`src/rtl/neuron_mac_sequencer.sv`:
```
// Hidden-layer neuron dot-product sequencer for the ELM datapath.
// Streams LEN x/w pairs through the shift-add multiplier's start/done
// handshake, accumulates the products and offers the sum on a valid/ready port.
// Build option: define NEURON_MAC_SAT_EN to saturate out_data to all-ones when
// out_ovf is set; otherwise out_data is the truncated accumulator.
module neuron_mac_sequencer #(
    parameter int unsigned DATA_W = 16,
    parameter int unsigned ACC_W  = 40,
    parameter int unsigned OUT_W  = 32,
    parameter int unsigned LEN_W  = 8
) (
    input  logic                clk,
    input  logic                rst,
    input  logic                start,
    input  logic [LEN_W-1:0]    len,
    input  logic                in_valid,
    output logic                in_ready,
    input  logic [DATA_W-1:0]   in_x,
    input  logic [DATA_W-1:0]   in_w,
    output logic                mul_start,
    output logic [DATA_W-1:0]   mul_a,
    output logic [DATA_W-1:0]   mul_b,
    input  logic                mul_done,
    input  logic [2*DATA_W-1:0] mul_product,
    output logic                out_valid,
    input  logic                out_ready,
    output logic [OUT_W-1:0]    out_data,
    output logic                out_ovf,
    output logic                busy
);

    localparam int unsigned ACC_XW = ACC_W + 1;

    typedef enum logic [2:0] {
        S_IDLE  = 3'd0,
        S_FETCH = 3'd1,
        S_MUL   = 3'd2,
        S_WAIT  = 3'd3,
        S_OUT   = 3'd4
    } state_e;

    state_e              state_q, state_d;
    logic [LEN_W-1:0]    len_q, len_d;
    logic [LEN_W-1:0]    cnt_q, cnt_d;
    logic [ACC_W-1:0]    acc_q, acc_d;
    logic                ovf_q, ovf_d;
    logic [DATA_W-1:0]   mul_a_q, mul_a_d;
    logic [DATA_W-1:0]   mul_b_q, mul_b_d;
    logic                in_ready_q, in_ready_d;
    logic                mul_start_q, mul_start_d;
    logic                out_valid_q, out_valid_d;
    logic [OUT_W-1:0]    out_data_q, out_data_d;
    logic                out_ovf_q, out_ovf_d;
    logic                busy_q, busy_d;
    logic [ACC_W:0]      sum_ext;
    logic                ovf_full;

    // Next-state, datapath update and registered-output decode
    always_comb begin
        state_d     = state_q;
        len_d       = len_q;
        cnt_d       = cnt_q;
        acc_d       = acc_q;
        ovf_d       = ovf_q;
        mul_a_d     = mul_a_q;
        mul_b_d     = mul_b_q;
        sum_ext     = {1'b0, acc_q} + ACC_XW'(mul_product);

        case (state_q)
            S_IDLE: begin
                if (start) begin
                    len_d   = len;
                    cnt_d   = '0;
                    acc_d   = '0;
                    ovf_d   = 1'b0;
                    state_d = (len == '0) ? S_OUT : S_FETCH;
                end
            end
            S_FETCH: begin
                if (in_valid && in_ready_q) begin
                    mul_a_d = in_x;
                    mul_b_d = in_w;
                    state_d = S_MUL;
                end
            end
            S_MUL: begin
                state_d = S_WAIT;
            end
            S_WAIT: begin
                if (mul_done) begin
                    acc_d   = sum_ext[ACC_W-1:0];
                    ovf_d   = ovf_q | sum_ext[ACC_W];
                    cnt_d   = cnt_q + LEN_W'(1);
                    state_d = (cnt_q == len_q - LEN_W'(1)) ? S_OUT : S_FETCH;
                end
            end
            S_OUT: begin
                if (out_valid_q && out_ready) begin
                    state_d = S_IDLE;
                end
            end
            default: begin
                state_d = S_IDLE;
            end
        endcase

        // Output flops track the state being entered, except out_valid which
        // rises one cycle into OUT and drops on the accepting edge.
        in_ready_d  = (state_d == S_FETCH);
        mul_start_d = (state_d == S_MUL);
        busy_d      = (state_d != S_IDLE);
        out_valid_d = (state_q == S_OUT) && !(out_valid_q && out_ready);

        ovf_full    = ovf_d | (|acc_d[ACC_W-1:OUT_W]);
        out_ovf_d   = (state_d == S_OUT) ? ovf_full : 1'b0;
`ifdef NEURON_MAC_SAT_EN
        out_data_d  = (state_d != S_OUT) ? '0 :
                      (ovf_full ? {OUT_W{1'b1}} : acc_d[OUT_W-1:0]);
`else
        out_data_d  = (state_d == S_OUT) ? acc_d[OUT_W-1:0] : '0;
`endif
    end

    // State and output registers, synchronous active-high reset
    always_ff @(posedge clk) begin
        if (rst) begin
            state_q     <= S_IDLE;
            len_q       <= '0;
            cnt_q       <= '0;
            acc_q       <= '0;
            ovf_q       <= 1'b0;
            mul_a_q     <= '0;
            mul_b_q     <= '0;
            in_ready_q  <= 1'b0;
            mul_start_q <= 1'b0;
            out_valid_q <= 1'b0;
            out_data_q  <= '0;
            out_ovf_q   <= 1'b0;
            busy_q      <= 1'b0;
        end else begin
            state_q     <= state_d;
            len_q       <= len_d;
            cnt_q       <= cnt_d;
            acc_q       <= acc_d;
            ovf_q       <= ovf_d;
            mul_a_q     <= mul_a_d;
            mul_b_q     <= mul_b_d;
            in_ready_q  <= in_ready_d;
            mul_start_q <= mul_start_d;
            out_valid_q <= out_valid_d;
            out_data_q  <= out_data_d;
            out_ovf_q   <= out_ovf_d;
            busy_q      <= busy_d;
        end
    end

    assign in_ready  = in_ready_q;
    assign mul_start = mul_start_q;
    assign mul_a     = mul_a_q;
    assign mul_b     = mul_b_q;
    assign out_valid = out_valid_q;
    assign out_data  = out_data_q;
    assign out_ovf   = out_ovf_q;
    assign busy      = busy_q;

endmodule

```
`config.mk`:
```
export PLATFORM = asap7
export DESIGN_NAME = neuron_mac_sequencer
export DESIGN_NICKNAME = d
export VERILOG_FILES = /design/src/rtl/neuron_mac_sequencer.sv
export SDC_FILE = /design/constraint.sdc
export NUM_CORES = 1
export LEC_CHECK = 0
export ABC_CLOCK_PERIOD_IN_PS = 410
export BUFFER_PORTS_ARGS = -buffer_cell BUFx4_ASAP7_75t_R
export CORE_ASPECT_RATIO = 1.1
export CORE_UTILIZATION = 35
export CORNER = TC
export DETAILED_ROUTE_END_ITERATION = 8
export MAX_ROUTING_LAYER = M5
export PLACE_DENSITY = 0.54
export SLEW_MARGIN = 10
export SYNTH_ARGS = -nofsm -noshare
export SYNTH_HDL_FRONTEND = slang
export SYNTH_SLANG_ARGS = --single-unit
```
`constraint.sdc`:
```
# times in ps, capacitances in fF
create_clock -name clk -period 410 [get_ports clk]
set_input_delay 20.5 -clock clk [delete_from_list [all_inputs] [get_ports clk]]
set_output_delay 20.5 -clock clk [all_outputs]
set_load 3 [all_outputs]
```
==> results of run 1 <==
-- metrics by stage --
stage	hold slack, ps	utilization	area (um^2)
floorplan	20.77	-	122.6
global placement	56.83	0.4130	142.6
detailed placement	57.71	0.4130	142.6
CTS	0.3911	0.4514	155.9
global route	1.302	0.4519	156.1
finish	7.968	0.4519	156.1
-- flip-flops by register name (all words and copies together), names as in the netlist, 3 cells and up --
name / count
acc_q: 40
cnt_q: 8
mul_b: 16
len_q: 8
mul_a: 16
out_data: 32
state_q: 3
-- kinds of logic (layout without fill, tap and decap cells) --
family                     after synthesis  after routing  share of synthesized area
and+or+nand+nor                        342            342                     0.2573
adders and majority gates               12             12                    0.01284
buffers and inverters                  187            464                    0.07635
DFF                                    129            129                     0.3068
AOI/OAI and AO/OA                      277            277                     0.2680
xor gates and xnor gates                60             60                    0.07861
-- synthesized netlist by cell type (3+ instances only) --
cell type | n | share of area
NOR2x1 | 22 | 0.016
OR4x1 | 14 | 0.012
AND5x1 | 5 | 0.0048
AOI221x1 | 6 | 0.010
INVx2 | 4 | 0.0019
AOI211x1 | 5 | 0.0071
AND2x2 | 96 | 0.068
OA31x2 | 5 | 0.0089
OR3x1 | 33 | 0.024
OA21x2 | 48 | 0.040
BUFx2 | 37 | 0.022
AO21x1 | 60 | 0.043
AO22x1 | 6 | 0.0064
AO221x1 | 8 | 0.0095
INVx1 | 145 | 0.052
XOR2x2 | 8 | 0.010
MAJx2 | 12 | 0.013
AOI21x1 | 17 | 0.016
AND4x1 | 9 | 0.0075
AO211x2 | 6 | 0.011
AOI22x1 | 3 | 0.0036
AO32x1 | 9 | 0.0086
XNOR2x2 | 51 | 0.067
NOR3x1 | 6 | 0.0078
NAND2x1 | 80 | 0.057
OA211x2 | 77 | 0.073
OR2x2 | 20 | 0.014
OAI21x1 | 18 | 0.017
DFFHQNx1 | 129 | 0.31
NAND3x1 | 8 | 0.010
AND3x1 | 45 | 0.032
-- how the worst min path moves through the flow --
stage | from | end | slack [ps] | cells after the start
global route | in_x[7] | mul_a[7] | 1 | 4
CTS | mul_product[19] | acc_q[19] | 0.4 | 4
finish | mul_product[1] | acc_q[1] | 8 | 4
detailed placement | cnt_q[7] | cnt_q[7] | 58 | 1
global placement | cnt_q[7] | cnt_q[7] | 57 | 1
floorplan | rst | acc_q[21] | 21 | 1
-- power groups by stage --
stage	clock network [mW]	registers [mW]	logic [mW]
6_report	0.460	0.391	0.151
2_1_floorplan	0	0.403	0.0905
3_5_place_dp	0	0.403	0.136
5_1_grt	0.480	0.391	0.158
4_1_cts	0.467	0.391	0.152
3_3_place_gp	0	0.403	0.136
-- worst register-to-register path, stage delays in order, from the launching register on --
cell	delay [ps]
DFFHQNx1	59
BUFx6f	26
XNOR2x2	29
AND5x1	43
OA211x2	39
OA211x2	35
OAI21x1	24
AND4x1	31
OR4x1	37
OR5x1	50
OA31x2	26
-- cells in the final DEF, fill, tap and decap left out, types with 8 or more instances in the layout --
cell,count
OA21x2,48
NOR2x1,22
AOI21x1,17
XNOR2x2,51
INVx1,144
BUFx10,19
DFFHQNx1,129
OR3x1,33
OA211x2,77
AO21x1,60
BUFx3,37
OR4x1,14
NAND3x1,8
AND2x2,96
NAND2x1,80
OAI21x1,18
AND3x1,45
BUFx2,95
XOR2x2,8
BUFx4,147
MAJx2,12
AND4x1,8
OR2x2,20
AO32x1,9
AO221x1,8
-- final cells by class --
cell class / count / area share
multi-input cells: 691 / 0.4853
flip-flops and latches: 129 / 0.2410
repair buffers: 283 / 0.1652
inverters: 149 / 0.04222
clock buffers: 25 / 0.03540
well taps: 144 / 0.02690
clock inverters: 7 / 0.003923
-- metal layers --
metal	track usage	routed length, um	up-vias
M1	-	-	3985
M6	-	0	0
M7	-	0	-
M4	0.02122	184	65
M5	0.02058	64	0
M2	0.1953	1289	5326
M3	0.1767	1461	376
-- repair_timing --
action | 4_1_cts | 5_1_grt
endpoints found under the setup margin | 1 | 6
gates resized for setup | 1 | 1
setup buffers | 2 | 1
hold buffers | 94 | 1
pin swaps | 12 | 1
hold endpoints to repair | 68 | 1
==> metrics.yaml, run 1 <==
run_status:
  status: "finished clean"
drt:
  viasPerCell: 6.829
  firstDrtPassIters: 4
  drt_iter0_drc: 180
  drt-total-wl_um: 2999
  drc_errors: 0
  wl_per_cell_um: 2.100
  drtAntennaViolNets: 0
  dr_total_vias: 9752
critical_path:
  endpoint_kind: "flip-flop"
  cp_top_family: "simple AND/OR/NAND/NOR gates"
  cp.arrival_ps: 485
  r2r_slack_ps: 4
  cp_slowest_cell: "DFFHQNx1"
  cp_common_cell: "OA211x2"
  path_max_fanout: 6
  startpoint: "acc_q[2]"
  ff2ff_path_depth: 10
  max_stage_delay_ps: 59
  crit_end: "out_ovf"
  path_buf_inv: 1
  worstPathCellList: "BUFx6f, XNOR2x2, AND5x1, OA211x2, OA211x2, OAI21x1, AND4x1, OR4x1, OR5x1, OA31x2"
  reg2reg_to: "out_ovf"
  crit_required_ps: 488
  start_kind: "flip-flop"
  r2r-start: "acc_q[2]"
  criticalPathCategory: "flip-flop to flip-flop"
  crit_cells: 10
clocking:
  htreeDepth: 4
  cts_buffers: 17
  cts_tree: "done"
  clockRootBuffer: "BUFx4"
  insertion_delay_ps: 88
  clk_pin_slew_ps: 15
  cts_max_path_buffers: 2
  clock_sinks: 129
synthesis:
  synth_top_flop_cell: "DFFHQNx1"
  ys_ff_latch: 129
  syn_nets: 1085
  synthCells: 1007
  yosys_warnings: 1
  ys_types: 42
  synth-seq-area-share: 0.3068
  avgSynthCellArea_um2: 0.1218
  async_flop_share: 0
  syn_area_um2: 122.6
sta:
  min_period_ps: 406.3
  fin_skew_ps: 6.802
  slew_headroom: 0.5734
  period_share: 0.9910
  setup_violations: 0
  finalSetupTns_ps: 0
  finalHoldViolCount: 0
  fmax_mhz: 2461
  worst_slack_ps: 3.687
  rsz0062_at_grt: "true"
  drv_slew: 0
  worstMarginPinSlew_ps: 136.5
placed_design:
  io_buffers: 146
  dp.cells: 1298
  dp_slack_ps: 1.049
  place_congestion: 0.5797
  dp_hpwl_um: 2189
floorplanning:
  rows: 72
  fp.dieW_um: 19.85
  die_area_um2: 429.2
  die_h_um: 21.63
  core_area_um2: 345.4
  ios: 147
  start_util: 0.3550
power:
  p_leak_nw: 163.2
  finalPower_mw: 1.002
  clockPowerShare: 0.459
  p_sw_mw: 0.2431
  p_per_area_mw_per_mm2: 6423
  max-vdd-ir-drop_uv: 2838
  p_seq_frac: 0.390
  p_sw_frac: 0.2425
  power_frac_comb: 0.151
  internal_power_mw: 0.7591
finish:
  fin_nets: 1349
  num-fill-cells: 1740
  regArea_um2: 37.62
  antennaDiodeCount: 0
  layout-drive-gt1-share: 0.5086
  multi_input_area_um2: 75.74
  final_cells: 1428
  area_growth_pct: 27.30
worst_hold_path:
  hold_path_class: "primary input to flip-flop"
grt:
  grt.total_usage: 0.1113
  grt_pass1_wl_um: 4650
  grt.overflow.total: 0
  grt_max_degree: 41
  grt_pass1_vias: 9342
flow_run:
  max-cap-violations: 0
No activity file was read; power rests on OpenSTA's default activity.
==> run 2: changes to the inputs <==
--- a/config.mk
+++ b/config.mk
@@ -6,7 +6,7 @@
 export NUM_CORES = 1
 export LEC_CHECK = 0
 export ABC_CLOCK_PERIOD_IN_PS = 410
-export BUFFER_PORTS_ARGS = -buffer_cell BUFx4_ASAP7_75t_R
+export BUFFER_PORTS_ARGS = -buffer_cell BUFx2_ASAP7_75t_R
 export CORE_ASPECT_RATIO = 1.1
 export CORE_UTILIZATION = 35
 export CORNER = TC
==> constraint.sdc (replaced) <==
# times in ps, capacitances in fF
create_clock -name clk -period 410 [get_ports clk]
set_input_delay 20.5 -clock clk [delete_from_list [all_inputs] [get_ports clk]]
set_output_delay 20.5 -clock clk [all_outputs]
set_load 1 [all_outputs]
==> run 2 against run 1 <==
Against the previous run: die area unchanged; register-to-register slack lost 3 ps; clock-buffer cell count increased by 4; routed wire length is essentially flat; non-clock buffer count increased by 43; highest routed layer unchanged.
==> metrics.yaml, run 2 (synthesis gave the netlist of run 1 again) <==
drt:
  firstDrtPassIters: 5  # was 4
  wl_per_cell_um: 2.040  # was 2.100 um
  drc_errors: 0  # unchanged
  drt-total-wl_um: 3001  # was 2999 um
  viasPerCell: 6.783  # was 6.829
  drtAntennaViolNets: 0  # unchanged
  drt_iter0_drc: 229  # was 180
  dr_total_vias: 9978  # was 9752
floorplanning:
  ios: 147  # unchanged
  rows: 72  # unchanged
  fp.dieW_um: 19.85  # unchanged
  start_util: 0.3550  # unchanged
  core_area_um2: 345.4  # unchanged
  die_h_um: 21.63  # unchanged
  die_area_um2: 429.2  # unchanged
placed_design:
  dp_hpwl_um: 2156  # was 2189 um
  place_congestion: 0.5828  # was 0.5797
  io_buffers: 146  # unchanged
  dp_slack_ps: -4.336  # was 1.049 ps
power:
  clockPowerShare: 0.461  # was 0.459
  internal_power_mw: 0.7594  # was 0.7591 mW
  p_leak_nw: 158.1  # was 163.2 nW
  p_sw_frac: 0.2336  # was 0.2425
  power_frac_comb: 0.144  # was 0.151
  p_seq_frac: 0.395  # was 0.390
  p_sw_mw: 0.2316  # was 0.2431 mW
  max-vdd-ir-drop_uv: 2562  # was 2838 uV
  p_per_area_mw_per_mm2: 6401  # was 6423 mW/mm^2
  finalPower_mw: 0.9911  # was 1.002 mW
critical_path:
  worstPathCellList: "XNOR2x2, AND2x4, OR3x1, OA211x2, AND3x2, OR3x1, AO32x1, AO32x1, OR5x1, OA31x2"  # was BUFx6f, XNOR2x2, AND5x1, OA211x2, OA211x2, OAI21x1, AND4x1, OR4x1, OR5x1, OA31x2
  criticalPathCategory: "flip-flop to flip-flop"  # unchanged
  ff2ff_path_depth: 10  # unchanged
  cp.arrival_ps: 489  # was 485 ps
  endpoint_kind: "flip-flop"  # unchanged
  start_kind: "flip-flop"  # unchanged
  path_buf_inv: 0  # was 1
  max_stage_delay_ps: 66  # was 59 ps
  crit_required_ps: 489  # was 488 ps
  path_max_fanout: 4  # was 6
  cp_top_family: "simple AND/OR/NAND/NOR gates"  # unchanged
  cp_slowest_cell: "DFFHQNx1"  # unchanged
  crit_cells: 10  # unchanged
clocking:
  clockRootBuffer: "BUFx4"  # unchanged
  cts_tree: "done"  # unchanged
  cts_buffers: 17  # unchanged
  htreeDepth: 4  # unchanged
  cts_max_path_buffers: 2  # unchanged
  clock_sinks: 129  # unchanged
  insertion_delay_ps: 87  # was 88 ps
  clk_pin_slew_ps: 16  # was 15 ps
finish:
  fin_nets: 1392  # was 1349
  num-fill-cells: 1829  # was 1740
  layout_common_cells: "BUFx2 (279), INVx1 (144), DFFHQNx1 (128), AND2x2 (96), NAND2x1 (80)"  # was BUFx4 (147), INVx1 (144), DFFHQNx1 (129), AND2x2 (96), BUFx2 (95)
  largest_reg_flops: 40  # unchanged
  antennaDiodeCount: 0  # unchanged
  utilization: 0.4483  # was 0.4519
  area_growth_pct: 26.29  # was 27.30%
  layout-drive-gt1-share: 0.5252  # was 0.5086
  top_register: "acc_q"  # unchanged
  final_common_cell: "BUFx2"  # was BUFx4
sta:
  finalHoldViolCount: 0  # unchanged
  period_share: 0.9988  # was 0.9910
  worstMarginPinSlew_ps: 117.9  # was 136.5 ps
  rsz0062_at_grt: "true"  # unchanged
  finalSetupTns_ps: 0  # unchanged
  worst_slack_ps: 0.5042  # was 3.687 ps
  fmax_mhz: 2442  # was 2461 MHz
  min_period_ps: 409.5  # was 406.3 ps
  slew_headroom: 0.6314  # was 0.5734
  fin_hold_ws_ps: 3.587  # was 7.968 ps
  setup_violations: 0  # unchanged
  drv_slew: 0  # unchanged
  fin_skew_ps: 5.950  # was 6.802 ps
run_status:
  status: "finished clean"  # unchanged
grt:
  grt_max_degree: 66  # was 41
  grt.total_usage: 0.1111  # was 0.1113
  grt_pass1_wl_um: 4657  # was 4650 um
  grt_pass1_vias: 9452  # was 9342
  grt.overflow.total: 0  # unchanged
worst_hold_path:
  timing.hold.worst_path_depth: 4  # unchanged
  hold_path_class: "primary input to flip-flop"  # unchanged
flow_run:
  max-cap-violations: 0  # unchanged
run 2: timing repair:
action | 4_1_cts | 5_1_grt
hold endpoints to repair | 63 | 4
hold buffers | 126 | 4
setup buffers | 2 | 5
setup endpoints to repair | 5 | 7
gates resized for setup | 2 | 0
pin swaps | 4 | 15
run 2: path summary, 6_finish.rpt:
kind / startpoint / to / slack (ps)
worst max-delay path: acc_q[4] / out_ovf / 0.5
worst min-delay path: mul_done / state_q[1] / 4
worst max register to register: acc_q[4] / out_ovf / 0.5
worst min register to register: cnt_q[7] / cnt_q[7] / 57
run 2: tightest hold or removal path, stage by stage:
cell	delay (ps)
BUFx2	25
AND2x2	25
OA21x2	20
NOR2x1	10
run 2: cell type report:
cell class	instances	area, um^2	share of cell area
clock inverter	3	0.2479	0.001601
clock buffer	29	5.861	0.03785
tap	144	4.199	0.02712
sequential	129	37.63	0.2430
multi-input combinational	691	75.64	0.4885
timing repair buffer	326	24.67	0.1593
inverter	149	6.590	0.04256
run 2: power by group through the flow:
| stage | registers, mW | logic, mW | clock network [mW] |
|---|---|---|---|
| floorplan | 0.403 | 0.0871 | 0 |
| CTS | 0.391 | 0.143 | 0.465 |
| global placement | 0.403 | 0.123 | 0 |
| detailed placement | 0.403 | 0.123 | 0 |
| finish | 0.391 | 0.143 | 0.457 |
| global route | 0.391 | 0.150 | 0.477 |
run 2: routing by layer:
metal / GRT usage / wire, um / up-vias / share of wire
M1: - / - / 4070 / -
M2: 0.1982 / 1281 / 5443 / 0.43
M3: 0.1738 / 1452 / 395 / 0.48
M4: 0.02030 / 202 / 70 / 0.067
M5: 0.02106 / 64 / 0 / 0.021
M6: - / 0 / 0 / 0
M7: - / 0 / - / 0
run 2: metrics by stage:
step / std cells / instance area, um^2
floorplan: 1007 / 122.6
global placement: 1302 / 138.6
detailed placement: 1302 / 138.6
CTS: 1462 / 154.1
global route: 1471 / 154.8
finish: 1471 / 154.8
==> run 3: changes to the inputs <==
--- a/config.mk
+++ b/config.mk
@@ -5,15 +5,15 @@
 export SDC_FILE = /design/constraint.sdc
 export NUM_CORES = 1
 export LEC_CHECK = 0
+export ABC_AREA = 1
 export ABC_CLOCK_PERIOD_IN_PS = 410
 export BUFFER_PORTS_ARGS = -buffer_cell BUFx2_ASAP7_75t_R
-export CORE_ASPECT_RATIO = 1.1
+export CORE_ASPECT_RATIO = 0.9
 export CORE_UTILIZATION = 35
 export CORNER = TC
 export DETAILED_ROUTE_END_ITERATION = 8
 export MAX_ROUTING_LAYER = M5
 export PLACE_DENSITY = 0.54
-export SLEW_MARGIN = 10
 export SYNTH_ARGS = -nofsm -noshare
 export SYNTH_HDL_FRONTEND = slang
 export SYNTH_SLANG_ARGS = --single-unit
==> run 3 against run 2 <==
Against the previous run: worst setup slack better by 29 ps; routed wire length down 6.4%; design area decreased by 2.0%; worst hold slack worse by 0.68 ps; highest routed layer unchanged.
==> metrics.yaml, run 3 <==
floorplanning:
  rows: 65  # was 72
  fp.dieW_um: 21.81  # was 19.85 um
  start_util: 0.3565  # was 0.3550
  core_area_um2: 346.9  # was 345.4 um^2
  ios: 147  # unchanged
  die_area_um2: 432.5  # was 429.2 um^2
  die_h_um: 19.83  # was 21.63 um
critical_path:
  cp_slowest_cell: "INVx1"  # was DFFHQNx1
  reg2reg_to: "out_data[14]"  # was out_ovf
  startpoint: "state_q[0]"  # was acc_q[4]
  worstPathCellList: "INVx1, AND3x2, AND2x4, INVx3, NAND2x1, INVx1, AO32x1, AND2x2, AND2x2"  # was XNOR2x2, AND2x4, OR3x1, OA211x2, AND3x2, OR3x1, AO32x1, AO32x1, OR5x1, OA31x2
  start_kind: "flip-flop"  # unchanged
  r2r_slack_ps: 30  # was 0.5 ps
  max_stage_delay_ps: 74  # was 66 ps
  endpoint_kind: "flip-flop"  # unchanged
  r2r-start: "state_q[0]"  # was acc_q[4]
  criticalPathCategory: "flip-flop to flip-flop"  # unchanged
  cp.arrival_ps: 459  # was 489 ps
  cp_top_family: "simple AND/OR/NAND/NOR gates"  # unchanged
  path_max_fanout: 18  # was 4
  crit_required_ps: 489  # about the same
  ff2ff_path_depth: 9  # was 10
  path_buf_inv: 3  # was 0
synthesis:
  ys_ff_latch: 129  # unchanged
  synth_common_cells: "INVx1 (224), DFFHQNx1 (129), NAND2x1 (102)"  # was INVx1 (145), DFFHQNx1 (129), AND2x2 (96)
  netlist_top_cells_area: "DFFHQNx1 (30%), INVx1 (7.9%), NAND2x1 (7.2%), AOI21x1 (6.8%), NOR2x1 (6.7%)"  # was DFFHQNx1 (31%), OA211x2 (7.3%), AND2x2 (6.8%), XNOR2x2 (6.7%), NAND2x1 (5.7%)
  synth_top_area_share: 0.3042  # was 0.3068
  avgSynthCellArea_um2: 0.1127  # was 0.1218 um^2
  yosys_warnings: 1  # unchanged
  ys_types: 37  # was 42
  syn_nets: 1175  # was 1085
  yosysTopAreaCell: "DFFHQNx1"  # unchanged
  synth_top_flop_cell: "DFFHQNx1"  # unchanged
  synthCells: 1097  # was 1007
  synth-seq-area-share: 0.3042  # was 0.3068
  async_flop_share: 0  # unchanged
  synth.most_common_cell: "INVx1"  # unchanged
  syn_area_um2: 123.6  # was 122.6 um^2
drt:
  dr_total_vias: 9321  # was 9978
  drt_iter0_drc: 152  # was 229
  drt-total-wl_um: 2810  # was 3001 um
  viasPerCell: 6.148  # was 6.783
  firstDrtPassIters: 4  # was 5
  drc_errors: 0  # unchanged
  wl_m2_um: 1255  # was 1281 um
  m4_length_um: 264  # was 202 um
  wl_per_cell_um: 1.854  # was 2.040 um
  m3_length_um: 1232  # was 1452 um
  drtAntennaViolNets: 0  # unchanged
  top_layer: "M5"  # unchanged
worst_hold_path:
  holdPathEnd: "cnt_q[6]"  # was state_q[1]
  hp-start: "rst"  # was mul_done
  timing.hold.worst_path_depth: 4  # unchanged
  hold_path_class: "primary input to flip-flop"  # unchanged
clocking:
  clockRootBuffer: "BUFx4"  # unchanged
  cts_buffers: 17  # unchanged
  insertion_delay_ps: 86  # was 87 ps
  htreeDepth: 4  # unchanged
  clock_sinks: 129  # unchanged
  cts_tree: "done"  # unchanged
  clk_pin_slew_ps: 16  # about the same
  cts_max_path_buffers: 2  # unchanged
finish:
  fin_nets: 1453  # was 1392
  largest_reg_flops: 40  # unchanged
  antennaDiodeCount: 0  # unchanged
  final_common_cell: "BUFx2"  # unchanged
  layout-drive-gt1-share: 0.4156  # was 0.5252
  finish.instance_area_um2: 151.7  # was 154.8 um^2
  top_register: "acc_q"  # unchanged
  regArea_um2: 37.62  # was 37.63 um^2
  multi_input_area_um2: 73.09  # was 75.64 um^2
  utilization: 0.4373  # was 0.4483
  num-fill-cells: 1795  # was 1829
  area_growth_pct: 22.68  # was 26.29%
  layout_common_cells: "BUFx2 (277), INVx1 (223), DFFHQNx1 (129), NAND2x1 (102), NOR2x1 (94)"  # was BUFx2 (279), INVx1 (144), DFFHQNx1 (128), AND2x2 (96), NAND2x1 (80)
power:
  p_per_area_mw_per_mm2: 6158  # was 6401 mW/mm^2
  max-vdd-ir-drop_uv: 2265  # was 2562 uV
  p_sw_mw: 0.2443  # was 0.2316 mW
  p_leak_nw: 150.1  # was 158.1 nW
  clockPowerShare: 0.430  # was 0.461
  p_seq_frac: 0.418  # was 0.395
  p_sw_frac: 0.2616  # was 0.2336
  internal_power_mw: 0.6896  # was 0.7594 mW
  power_frac_comb: 0.152  # was 0.144
flow_run:
  max-cap-violations: 0  # unchanged
grt:
  grt.overflow.total: 0  # unchanged
  grt_pass1_wl_um: 4480  # was 4657 um
  grt.total_usage: 0.1060  # was 0.1111
  grt_pass1_vias: 9086  # was 9452
  grt_max_degree: 42  # was 66
sta:
  period_share: 0.9273  # was 0.9988
  setup_violations: 0  # unchanged
  fin_skew_ps: 6.015  # was 5.950 ps
  finalSetupTns_ps: 0  # unchanged
  min_period_ps: 380.2  # was 409.5 ps
  worstMarginPinSlew_ps: 146.6  # was 117.9 ps
  worst_slack_ps: 29.81  # was 0.5042 ps
  finalHoldViolCount: 0  # unchanged
  fmax_mhz: 2630  # was 2442 MHz
  rsz0062_at_grt: "false"  # was true
  slew_headroom: 0.5419  # was 0.6314
  drv_slew: 0  # unchanged
placed_design:
  place_congestion: 0.6172  # was 0.5828
  dp_hpwl_um: 2156  # about the same
  io_buffers: 146  # unchanged
  dp_slack_ps: 31.86  # was -4.336 ps
  dpl-instance-area_um2: 137.0  # was 138.6 um^2
run_status:
  status: "finished clean"  # unchanged
[run 3: changes by cell type in the layout (fill, tap and decap cells not counted), sizes merged, moves of 16 or more]
cell / before / now
NAND2: 80 / 110
OAI21: 18 / 62
AO21: 61 / 45
AND3: 46 / 27
INV: 152 / 248
OA21: 48 / 75
AOI21: 17 / 72
OA211: 77 / 11
BUF: 355 / 308
XNOR2: 52 / 24
XOR2: 8 / 25
NOR2: 22 / 100
[run 3: how the worst max path moves through the flow]
| stage | cells past startpoint | slack [ps] | end |
|---|---|---|---|
| 3_5_place_dp | 12 | 32 | out_data[23] |
| 5_1_grt | 9 | 9 | out_data[14] |
| 2_1_floorplan | 11 | 63 | busy |
| 6_report | 9 | 30 | out_data[14] |
| 4_1_cts | 9 | 26 | out_data[14] |
| 3_3_place_gp | 12 | 33 | out_data[23] |
[run 3: what timing repair did]
item	in CTS	in global routing
setup buffers	0	0
hold buffers	130	0
endpoints found under the hold margin	51	0
gates resized for setup	0	0
[run 3: through the flow]
| step | power [mW] | std cells | hold WS [ps] |
|---|---|---|---|
| final | 0.9341 | 1516 | 2.909 |
| after global routing | 0.9595 | 1516 | 0.9395 |
| after CTS | 0.9405 | 1516 | 0.3530 |
| after detailed placement | 0.5252 | 1356 | 48.00 |
| after global placement | 0.5252 | 1356 | 47.76 |
| after floorplan | 0.4936 | 1097 | 31.34 |
[run 3: cell type report]
type,instances,area share
Clock buffer,20,0.02845
Clock inverter,10,0.005960
Inverter,238,0.07036
Multi-Input combinational cell,701,0.4819
Sequential cell,129,0.2480
Tap cell,130,0.02499
Timing Repair Buffer,288,0.1403
[run 3: worst min-delay path: stages]
cell    delay, ps
BUFx2          13
BUFx2          19
INVx2          21
AND3x1         24
[run 3: cells by family (layout without fill, tap and decap cells)]
kind of cell | Yosys count | after routing | synth area share
compound gates | 291 | 291 | 0.2577
buf+inv | 267 | 556 | 0.1046
xor+xnor | 49 | 49 | 0.06415
simple gates | 361 | 361 | 0.2693
flops | 129 | 129 | 0.3042
[run 3: power by group through the flow]
stage,registers (mW),clock network [mW],logic (mW)
after floorplan,0.402,0,0.0912
after global placement,0.403,0,0.122
after detailed placement,0.403,0,0.122
after CTS,0.391,0.407,0.142
after global routing,0.390,0.420,0.149
final,0.391,0.401,0.142
[run 3: layer usage]
metal | vias to the layer above | GRT usage
M4 | 59 | 0.03674
M5 | 0 | 0.01648
M1 | 3995 | -
M2 | 4869 | 0.1923
M6 | 0 | -
M3 | 398 | 0.1522
M7 | - | -
